[src/rtl/qpll_bringup_sequencer.sv]
`default_nettype none
// ============================================================================
// Module      : qpll_bringup_sequencer
// Description : Power-up / reset / lock sequencer for a group of GTXE2_COMMON
//               QPLLs. Drives QPLLPD and QPLLRESET, synchronises and debounces
//               QPLLLOCK, retries on lock timeout and recovers on lock loss.
//               done_o gates release of the channel-level resets.
// Revision    : 1.0 - initial release
// ============================================================================
module qpll_bringup_sequencer #(
    parameter int NUM_QPLL             = 1,
    parameter int PWRUP_WAIT_CYCLES    = 1000,
    parameter int RESET_CYCLES         = 16,
    parameter int LOCK_TIMEOUT_CYCLES  = 65536,
    parameter int LOCK_DEBOUNCE_CYCLES = 8,
    parameter int MAX_RETRIES          = 3
) (
    input  logic                clk,
    input  logic                rst,
    input  logic                enable_i,
    input  logic [NUM_QPLL-1:0] qpll_lock_i,
    input  logic [NUM_QPLL-1:0] qpll_refclklost_i,
    output logic [NUM_QPLL-1:0] qpll_pd_o,
    output logic [NUM_QPLL-1:0] qpll_reset_o,
    output logic                done_o,
    output logic                fail_o,
    output logic [NUM_QPLL-1:0] fail_mask_o,
    output logic                lost_lock_o,
    output logic [3:0]          retry_cnt_o
);

    // ------------------------------------------------------------------------
    // Derived constants. Zero-length phases are treated as one cycle so every
    // counter has at least one bit and a well-defined terminal value.
    // ------------------------------------------------------------------------
    localparam int PW_EFF = (PWRUP_WAIT_CYCLES    < 1) ? 1 : PWRUP_WAIT_CYCLES;
    localparam int RS_EFF = (RESET_CYCLES         < 1) ? 1 : RESET_CYCLES;
    localparam int TO_EFF = (LOCK_TIMEOUT_CYCLES  < 1) ? 1 : LOCK_TIMEOUT_CYCLES;
    localparam int DB_EFF = (LOCK_DEBOUNCE_CYCLES < 1) ? 1 : LOCK_DEBOUNCE_CYCLES;

    localparam int PW_W = (PW_EFF > 1) ? $clog2(PW_EFF) : 1;
    localparam int RS_W = (RS_EFF > 1) ? $clog2(RS_EFF) : 1;
    localparam int TO_W = (TO_EFF > 1) ? $clog2(TO_EFF) : 1;
    localparam int DB_W = $clog2(DB_EFF + 1);

    localparam logic [PW_W-1:0] PW_LAST   = PW_W'(PW_EFF - 1);
    localparam logic [RS_W-1:0] RS_LAST   = RS_W'(RS_EFF - 1);
    localparam logic [TO_W-1:0] TO_LAST   = TO_W'(TO_EFF - 1);
    localparam logic [DB_W-1:0] DB_SAT    = DB_W'(DB_EFF);
    localparam logic [3:0]      RETRY_MAX = 4'(MAX_RETRIES);

    // State encoding
    localparam logic [2:0] S_IDLE      = 3'd0;
    localparam logic [2:0] S_PWRUP     = 3'd1;
    localparam logic [2:0] S_RESET     = 3'd2;
    localparam logic [2:0] S_WAIT_LOCK = 3'd3;
    localparam logic [2:0] S_LOCKED    = 3'd4;
    localparam logic [2:0] S_FAIL      = 3'd5;

    // ------------------------------------------------------------------------
    // Declarations
    // ------------------------------------------------------------------------
    logic [2:0]          state_q, state_d;

    logic [NUM_QPLL-1:0] lock_meta_q, lock_sync_q;
    logic [NUM_QPLL-1:0] rcl_meta_q,  rcl_sync_q;

    logic [PW_W-1:0]     pw_cnt_q, pw_cnt_d;
    logic [RS_W-1:0]     rs_cnt_q, rs_cnt_d;
    logic [TO_W-1:0]     to_cnt_q, to_cnt_d;

    logic [NUM_QPLL-1:0] w_ok;
    logic                w_all_ok;
    logic                w_pw_done;
    logic                w_rs_done;
    logic                w_to_done;
    logic                w_timeout_evt;
    logic                w_lost_evt;

    logic [NUM_QPLL-1:0] pd_q, pd_d;
    logic [NUM_QPLL-1:0] reset_q, reset_d;
    logic                done_q, done_d;
    logic                fail_q, fail_d;
    logic [NUM_QPLL-1:0] mask_q, mask_d;
    logic                lost_q, lost_d;
    logic [3:0]          retry_q, retry_d;

    // ------------------------------------------------------------------------
    // Two-flop synchronisers for the asynchronous QPLL status inputs
    // ------------------------------------------------------------------------
    always_ff @(posedge clk) begin
        if (rst) begin
            lock_meta_q <= '0;
            lock_sync_q <= '0;
            rcl_meta_q  <= '0;
            rcl_sync_q  <= '0;
        end else begin
            lock_meta_q <= qpll_lock_i;
            lock_sync_q <= lock_meta_q;
            rcl_meta_q  <= qpll_refclklost_i;
            rcl_sync_q  <= rcl_meta_q;
        end
    end

    // ------------------------------------------------------------------------
    // Per-QPLL lock debounce: count consecutive good synced cycles, saturate
    // ------------------------------------------------------------------------
    generate
        for (genvar gi = 0; gi < NUM_QPLL; gi++) begin : g_debounce
            logic [DB_W-1:0] db_cnt_q, db_cnt_d;

            // Next debounce count: cleared by RESET or any bad sample
            always_comb begin
                db_cnt_d = db_cnt_q;
                if ((state_q == S_RESET) || !lock_sync_q[gi] || rcl_sync_q[gi]) begin
                    db_cnt_d = '0;
                end else if (db_cnt_q != DB_SAT) begin
                    db_cnt_d = db_cnt_q + 1'b1;
                end
            end

            // Debounce counter register
            always_ff @(posedge clk) begin
                if (rst) begin
                    db_cnt_q <= '0;
                end else begin
                    db_cnt_q <= db_cnt_d;
                end
            end

            assign w_ok[gi] = (db_cnt_q == DB_SAT);
        end
    endgenerate

    assign w_all_ok  = &w_ok;
    assign w_pw_done = (pw_cnt_q == PW_LAST);
    assign w_rs_done = (rs_cnt_q == RS_LAST);
    assign w_to_done = (to_cnt_q == TO_LAST);

    // Lock wins over a coincident timeout
    assign w_timeout_evt = (state_q == S_WAIT_LOCK) && w_to_done && !w_all_ok;
    assign w_lost_evt    = (state_q == S_LOCKED) && (!(&lock_sync_q) || (|rcl_sync_q));

    // ------------------------------------------------------------------------
    // Phase timers: count only while resident in their state, stop at the
    // terminal value, and read zero on every fresh entry
    // ------------------------------------------------------------------------
    always_comb begin
        pw_cnt_d = '0;
        rs_cnt_d = '0;
        to_cnt_d = '0;
        if (state_q == S_PWRUP) begin
            pw_cnt_d = w_pw_done ? pw_cnt_q : pw_cnt_q + 1'b1;
        end
        if (state_q == S_RESET) begin
            rs_cnt_d = w_rs_done ? rs_cnt_q : rs_cnt_q + 1'b1;
        end
        if (state_q == S_WAIT_LOCK) begin
            to_cnt_d = w_to_done ? to_cnt_q : to_cnt_q + 1'b1;
        end
    end

    // Phase timer registers
    always_ff @(posedge clk) begin
        if (rst) begin
            pw_cnt_q <= '0;
            rs_cnt_q <= '0;
            to_cnt_q <= '0;
        end else begin
            pw_cnt_q <= pw_cnt_d;
            rs_cnt_q <= rs_cnt_d;
            to_cnt_q <= to_cnt_d;
        end
    end

    // ------------------------------------------------------------------------
    // FSM state register
    // ------------------------------------------------------------------------
    always_ff @(posedge clk) begin
        if (rst) begin
            state_q <= S_IDLE;
        end else begin
            state_q <= state_d;
        end
    end

    // FSM next-state logic; dropping enable_i overrides everything
    always_comb begin
        state_d = state_q;
        case (state_q)
            S_IDLE:      if (enable_i)  state_d = S_PWRUP;
            S_PWRUP:     if (w_pw_done) state_d = S_RESET;
            S_RESET:     if (w_rs_done) state_d = S_WAIT_LOCK;
            S_WAIT_LOCK: begin
                if (w_all_ok) begin
                    state_d = S_LOCKED;
                end else if (w_to_done) begin
                    state_d = (retry_q < RETRY_MAX) ? S_RESET : S_FAIL;
                end
            end
            S_LOCKED:    if (w_lost_evt) state_d = S_RESET;
            S_FAIL:      state_d = S_FAIL;
            default:     state_d = S_IDLE;
        endcase
        if (!enable_i) begin
            state_d = S_IDLE;
        end
    end

    // FSM output logic: values for the output registers, decoded from the
    // state being entered so that outputs change together with the state
    always_comb begin
        pd_d    = (state_d == S_IDLE) ? '1 : '0;
        reset_d = ((state_d == S_WAIT_LOCK) || (state_d == S_LOCKED)) ? '0 : '1;
        done_d  = (state_d == S_LOCKED);
        fail_d  = (state_d == S_FAIL);
        lost_d  = enable_i && w_lost_evt;
        retry_d = retry_q;
        mask_d  = mask_q;
        if (!enable_i) begin
            retry_d = '0;
            mask_d  = '0;
        end else if (w_lost_evt) begin
            retry_d = '0;
        end else if (w_timeout_evt) begin
            if (retry_q < RETRY_MAX) begin
                retry_d = retry_q + 4'd1;
            end else begin
                mask_d  = ~w_ok;
            end
        end
    end

    // Output registers
    always_ff @(posedge clk) begin
        if (rst) begin
            pd_q    <= '1;
            reset_q <= '1;
            done_q  <= 1'b0;
            fail_q  <= 1'b0;
            mask_q  <= '0;
            lost_q  <= 1'b0;
            retry_q <= '0;
        end else begin
            pd_q    <= pd_d;
            reset_q <= reset_d;
            done_q  <= done_d;
            fail_q  <= fail_d;
            mask_q  <= mask_d;
            lost_q  <= lost_d;
            retry_q <= retry_d;
        end
    end

    assign qpll_pd_o    = pd_q;
    assign qpll_reset_o = reset_q;
    assign done_o       = done_q;
    assign fail_o       = fail_q;
    assign fail_mask_o  = mask_q;
    assign lost_lock_o  = lost_q;
    assign retry_cnt_o  = retry_q;

endmodule
`default_nettype wire

[config.mk]
export PLATFORM = ihp-sg13g2
export DESIGN_NAME = qpll_bringup_sequencer
export DESIGN_NICKNAME = d
export VERILOG_FILES = /design/src/rtl/qpll_bringup_sequencer.sv
export SDC_FILE = /design/constraint.sdc
export NUM_CORES = 1
export LEC_CHECK = 0
export BUFFER_PORTS_ARGS = -buffer_cell sg13g2_buf_4
export CAP_MARGIN = 20
export CORE_AREA = 18 18 108 111
export CTS_CLUSTER_SIZE = 8
export DETAILED_ROUTE_END_ITERATION = 7
export DIE_AREA = 0 0 126 129
export GPL_TIMING_DRIVEN = 0
export PLACE_DENSITY = 0.75
export SLEW_MARGIN = 20
export SYNTH_ARGS = -nofsm -noshare
export SYNTH_HDL_FRONTEND = slang
export SYNTH_SLANG_ARGS = --single-unit
export TNS_END_PERCENT = 20
[constraint.sdc]
create_clock -name clk -period 1.3 [get_ports clk]
set_input_delay 0.195 -clock clk [delete_from_list [all_inputs] [get_ports clk]]
set_output_delay 0.195 -clock clk [all_outputs]
set_load 0.01 [all_outputs]
==> flow_metrics.py, run 1 <==
metrics = {
    "outcome": {
        "outcome": "complete, no violations",
    },
    "sta": {
        "period_minus_slack_ns": 1.24,
        "clock.fmax_ghz": 0.805,
        "slew_headroom_pct": 87.2,
        "hold_viol_final": 0,
        "maxSlewViolCount": 0,
        "drv_fanout": 0,
        "worstMarginPinSlew_ns": 0.321,
        "fin_crit_sh_pct": 95.6,
        "setup_tns_ns": 0,
        "final-setup-viol-count": 0,
        "fin_worst_skew_ns": 0.00596,
    },
    "floorplan": {
        "die_h_microns": 129,
        "die_area_sq_um": 16300,
        "tap_cells": 0,
        "start_util_pct": 53.3,
        "ioPinCount": 15,
        "die_x_microns": 126,
        "fp-row-count": 24,
        "core_area_sq_um": 8140,
    },
    "global_route": {
        "grt_use_total_pct": 5.58,
        "grt_pass1_vias": 1770,
        "grt_overflow_total": 0,
        "grt_max_degree": 9,
        "antenna_found_initial": 0,
        "grt_pass1_wl_mm": 9.89,
    },
    "synthesis": {
        "synth.largest_area_cell": "dfrbpq_1",
        "synth_warnings": 1,
        "syn_area_per_cell_sq_um": 18.1,
        "ys_seq_elements": 51,
        "synth_top_cell_area_share_pct": 57.6,
        "ys_seq_area_share_pct": 57.6,
        "synth_top_cells_by_area": "dfrbpq_1 (58%), nor2_1 (5.0%), xor2_1 (4.7%)",
        "ys_types": 29,
        "synthCells": 239,
        "synth_ff_type": "dfrbpq_1",
        "syn_area_sq_um": 4340,
    },
    "critical_path": {
        "cp-start-kind": "flip-flop",
        "endpoint_kind": "flip-flop",
        "cp.required_ns": 1.40,
        "crit_type": "reg2reg",
        "critPathArrivalTime_ns": 1.35,
        "critical_path.max_fanout": 4,
    },
    "drt": {
        "wirelength_mm": 6.07,
        "num_vias": 1771,
        "metal3_length_mm": 2.36,
        "drt-initial-drc-count": 64,
        "wl_per_cell_microns": 18.6,
        "post_drt_via_cell_ratio": 5.43,
        "ant_nets": 0,
        "drc_errors": 0,
        "drt_first_pass_iters": 4,
        "wl_metal4_microns": 97,
        "wl_metal2_mm": 3.62,
    },
    "power": {
        "combPwrFrac_pct": 1.8,
        "p_int_mw": 2.40,
        "power_mw": 2.77,
        "peakVddDrop_v": 0.00566,
        "seq_power_share_pct": 76.7,
        "p_sw_share_pct": 13.2,
        "p_leak_nw": 204,
        "clkPwrFrac_pct": 21.6,
        "powerDensity_nw_per_um2": 533,
        "power_switching_mw": 0.367,
    },
    "placed_design": {
        "hpwlAfterDp_mm": 4.49,
        "place_inst": 306,
        "port_buffers": 13,
        "gp_congestion": 0.464,
    },
    "cts": {
        "numCtsBuffers": 9,
        "htreeDepth": 3,
        "cts_tree": "built",
        "clock-sinks": 51,
        "clockBufferDepth": 2,
        "insertion_delay_ns": 0.23,
        "cts_root_buf": "buf_4",
        "clk_pin_slew_ns": 0.05,
    },
    "finish": {
        "syn2layout_area_growth_pct": 19.8,
        "seqCellArea_sq_um": 2500,
        "layout-drive-gt1-share_pct": 12.3,
        "nets": 328,
        "instances_no_fill": 326,
        "fill_cells": 420,
        "insertedDiodeCount": 0,
        "multi_input_area_sq_um": 1810,
    },
    "hold_path": {
        "hold_class": "in2reg",
    },
    "flow_run": {
        "cap_violations": 0,
    },
}
[repair_timing]
action,in CTS,in global routing
hold buffers,0,0
pin swaps,1,6
cloned,0,0
endpoints found under the setup margin,5,18
setup buffers,1,6
resized for setup,0,10
[worst max-delay path, stage by stage (launching register included)]
cell and delay [ns]:
dfrbpq_1 0.23, nand4_1 0.23, or4_2 0.32, o21ai_1 0.14, a21oi_1 0.11, a21oi_1 0.08
[worst paths after layout]
check | slack [ns] | end | from | depth (start not counted)
max | 0.06 | qpll_reset_o | to_cnt_q[2] | 5
min | 0.11 | lock_meta_q | qpll_lock_i | 2
max reg2reg | 0.06 | qpll_reset_o | to_cnt_q[2] | 5
min reg2reg | 0.27 | rcl_sync_q | rcl_meta_q | 1
[cell usage in the layout, fill, tap and decap left out, types with 4 or more instances in the layout]
cell type,Yosys,final
nand3b_1,4,4
buf_4,0,24
xor2_1,14,14
o21ai_1,8,8
nand4_1,11,11
nand2_1,10,10
xnor2_1,5,5
and2_1,13,12
buf_1,4,8
nor3_1,7,7
dfrbpq_1,51,49
nor2_1,30,29
nand3_1,9,9
tiehi,1,51
and4_1,5,4
a21oi_1,17,16
nand2b_1,6,6
nor2b_1,18,18
inv_1,6,11
[power by group through the flow]
stage	Clock, mW	Sequential [mW]	Combinational [mW]
floorplan	0	2.15	0.0334
global placement	0	2.15	0.0441
detailed placement	0	2.15	0.0469
CTS	0.624	2.12	0.0469
global route	0.685	2.12	0.0564
finish	0.597	2.12	0.0492
[layer usage]
| metal | part of all wire [%] | global-route usage, % | up-vias |
|---|---|---|---|
| Metal5 | 0 | 0 | - |
| Metal1 | - | - | 986 |
| Metal2 | 60 | 15.5 | 767 |
| Metal4 | 1.6 | 0 | 0 |
| Metal3 | 39 | 7.94 | 18 |
[layout make-up]
| type | instances | share of cell area [%] |
|---|---|---|
| Clock buffer | 9 | 2.51 |
| Tie cell | 51 | 7.13 |
| Sequential cell | 51 | 48.2 |
| Timing Repair Buffer | 24 | 5.87 |
| Inverter | 6 | 0.629 |
| Multi-Input combinational cell | 177 | 34.8 |
| Clock inverter | 5 | 0.524 |
| Buffer | 3 | 0.419 |
[metrics by stage]
| step | setup slack [ns] | utilization [%] | instance area [sq um] | hold slack, ns |
|---|---|---|---|---|
| after floorplan | 0.158 | - | 4700 | 0.246 |
| after global placement | -0.0377 | 60.0 | 4890 | 0.248 |
| after detailed placement | -0.0534 | 60.4 | 4920 | 0.252 |
| after CTS | 0.0371 | 62.6 | 5100 | 0.0965 |
| after global routing | -0.0478 | 63.8 | 5190 | 0.0789 |
| final | 0.0575 | 63.8 | 5190 | 0.111 |
[cell usage after synthesis, types with 2 or more instances]
library cell   n
dfrbpq_1      51
nor2_1        30
nor2b_1       18
a21oi_1       17
xor2_1        14
and2_1        13
nand4_1       11
nand2_1       10
nand3_1        9
o21ai_1        8
nor3_1         7
inv_1          6
nand2b_1       6
and4_1         5
xnor2_1        5
buf_1          4
nand3b_1       4
or2_1          4
a21o_1         3
nor4_1         3
a221oi_1       2
and3_1         2
[registers in the layout, summed over array words and instances (netlist names)]
register,count
rs_cnt_q,4
rcl_meta_q,1
to_cnt_q,16
fail_o,1
rcl_sync_q,1
state_q,3
pw_cnt_q,10
lost_lock_o,1
qpll_pd_o,1
lock_meta_q,1
lock_sync_q,1
fail_mask_o,1
g_debounce.db_cnt_q,4
retry_cnt_o,4
qpll_reset_o,1
done_o,1
[logic make-up (layout without fill, tap and decap cells)]
| kind of cell | count (synthesis) | count (layout) | synth area share, % |
|---|---|---|---|
| other | 1 | 51 | 0.167 |
| XOR/XNOR | 19 | 19 | 6.36 |
| flip-flops | 51 | 51 | 57.6 |
| AO/OA/AOI/OAI | 31 | 31 | 7.03 |
| AND/OR/NAND/NOR | 127 | 127 | 27.4 |
| buffers and inverters | 10 | 47 | 1.42 |
(Power assumes the default switching activity.)
==> inputs of run 2 (changes only) <==
--- a/config.mk
+++ b/config.mk
@@ -7,12 +7,12 @@
 export LEC_CHECK = 0
 export BUFFER_PORTS_ARGS = -buffer_cell sg13g2_buf_4
 export CAP_MARGIN = 20
-export CORE_AREA = 18 18 108 111
+export CORE_AREA = 18 18 105 108
 export CTS_CLUSTER_SIZE = 8
 export DETAILED_ROUTE_END_ITERATION = 7
-export DIE_AREA = 0 0 126 129
+export DIE_AREA = 0 0 123 126
 export GPL_TIMING_DRIVEN = 0
-export PLACE_DENSITY = 0.75
+export PLACE_DENSITY = 0.8
 export SLEW_MARGIN = 20
 export SYNTH_ARGS = -nofsm -noshare
 export SYNTH_HDL_FRONTEND = slang
==> flow_metrics.py, run 2 (synthesized netlist as in run 1, its figures left out) <==
metrics = {
    "finish": {
        "reg.largest.list": "to_cnt_q (16), pw_cnt_q (10)",
        "nets": 328,
        "insertedDiodeCount": 0,
        "layout_common_cells": "dfrbpq_1 (51), tiehi (51), nor2_1 (30), buf_4 (22), nor2b_1 (18)",
        "instances_no_fill": 326,
        "syn2layout_area_growth_pct": 18.3,
        "top_register": "to_cnt_q",
        "largest_reg_flops": 16,
        "layout-drive-gt1-share_pct": 8.90,
    },
    "floorplan": {
        "fp-row-count": 23,
        "start_util_pct": 57.7,
        "core_area_sq_um": 7510,
        "tap_cells": 0,
        "die_x_microns": 123,
        "die_area_sq_um": 15500,
        "ioPinCount": 15,
        "die_h_microns": 126,
    },
    "drt": {
        "wl_metal4_microns": 182,
        "top_layer_used": "Metal5",
        "num_vias": 1779,
        "wl_metal2_mm": 3.49,
        "drt-initial-drc-count": 129,
        "post_drt_via_cell_ratio": 5.46,
        "drt_first_pass_iters": 4,
        "drc_errors": 0,
        "ant_nets": 0,
        "wl_per_cell_microns": 18.3,
        "wirelength_mm": 5.96,
        "metal3_length_mm": 2.27,
    },
    "sta": {
        "period_minus_slack_ns": 1.26,
        "clock.fmax_ghz": 0.793,
        "worstMarginPinSlew_ns": 0.303,
        "slew_headroom_pct": 87.9,
        "final-setup-viol-count": 0,
        "rsz0062_at_grt": "yes",
        "hold_viol_final": 0,
        "maxSlewViolCount": 0,
        "drv_fanout": 0,
        "fin_crit_sh_pct": 97.0,
        "fin_worst_skew_ns": 0.00340,
    },
    "placed_design": {
        "port_buffers": 13,
        "gp_congestion": 0.457,
        "hpwlAfterDp_mm": 4.62,
        "place_inst": 306,
    },
    "power": {
        "p_leak_nw": 170,
        "peakVddDrop_v": 0.00460,
        "powerDensity_nw_per_um2": 541,
        "power_mw": 2.77,
    },
    "global_route": {
        "grt_use_total_pct": 5.72,
        "grt_pass1_vias": 1741,
        "grt_max_degree": 9,
        "grt_overflow_total": 0,
        "antenna_found_initial": 0,
        "grt_pass1_wl_mm": 10.0,
    },
    "critical_path": {
        "crit_type": "reg2reg",
        "cp-start-kind": "flip-flop",
        "critPathArrivalTime_ns": 1.38,
        "endpoint_kind": "flip-flop",
        "cp.required_ns": 1.42,
        "critical_path.max_fanout": 5,
    },
    "cts": {
        "clockBufferDepth": 2,
        "cts_root_buf": "buf_4",
        "cts_tree": "built",
        "numCtsBuffers": 9,
        "insertion_delay_ns": 0.23,
        "clk_pin_slew_ns": 0.05,
        "htreeDepth": 3,
        "clock-sinks": 51,
    },
    "outcome": {
        "outcome": "complete, no violations",
    },
    "flow_run": {
        "cap_violations": 0,
    },
    "hold_path": {
        "hold_class": "in2reg",
    },
}
[run 2: cell types whose count changed in the layout (fill, tap and decap cells not counted), moves of 2 or more]
cell and delta:
buf_1 +4, buf_4 -2, dfrbpq_1 +2, dfrbpq_2 -2
nor4_1 +2, nor4_2 -2
[run 2: layout make-up]
cell class                      count  area [sq um]
Timing Repair Buffer               23           265
Buffer                              4          29.0
Multi-Input combinational cell    177          1780
Clock inverter                      5          27.2
Fill cell                         360          2380
Sequential cell                    51          2500
Inverter                            6          32.7
Tie cell                           51           370
Clock buffer                        9           131
[run 2: stage by stage]
stage	TNS, ns	utilization [%]	setup WS, ns	instance area [sq um]	hold slack [ns]
after floorplan	0	-	0.158	4700	0.246
after global placement	-0.0521	65.1	-0.0339	4890	0.248
after detailed placement	-0.111	65.5	-0.0611	4920	0.249
after CTS	0	68.0	0.0515	5110	0.0974
after global routing	-0.214	68.3	-0.0480	5130	0.0838
final	0	68.3	0.0396	5130	0.110
[run 2: timing repair]
item | CTS | global route
setup buffers | 4 | 2
resized for setup | 0 | 2
endpoints found under the setup margin | 4 | 18
pin swaps | 1 | 2
hold buffers | 0 | 0
[run 2: layer usage]
layer	vias up	track usage, %
Metal5	-	0
Metal4	2	0
Metal3	37	7.60
Metal2	755	16.6
Metal1	985	-
[run 2: worst paths after layout]
check | start | endpoint | slack, ns | cells after the start
worst min register to register | rcl_meta_q | rcl_sync_q | 0.26 | 1
worst min-delay path | qpll_lock_i | lock_meta_q | 0.11 | 2
worst max register to register | to_cnt_q[1] | to_cnt_q[4] | 0.04 | 5
worst max-delay path | to_cnt_q[1] | to_cnt_q[4] | 0.04 | 5
[run 2: power by group]
part,internal (mW),switching [mW],total [mW]
clock,0.267,0.334,0.601
sequential,2.12,0.00418,2.12
combinational,0.0175,0.0319,0.0494
[run 2: worst max-delay path, stage by stage (launching register included)]
cell and delay [ns]:
dfrbpq_1 0.23, nand4_1 0.23, nor4_1 0.33, and2_1 0.19, nand2_1 0.08, a21oi_1 0.08
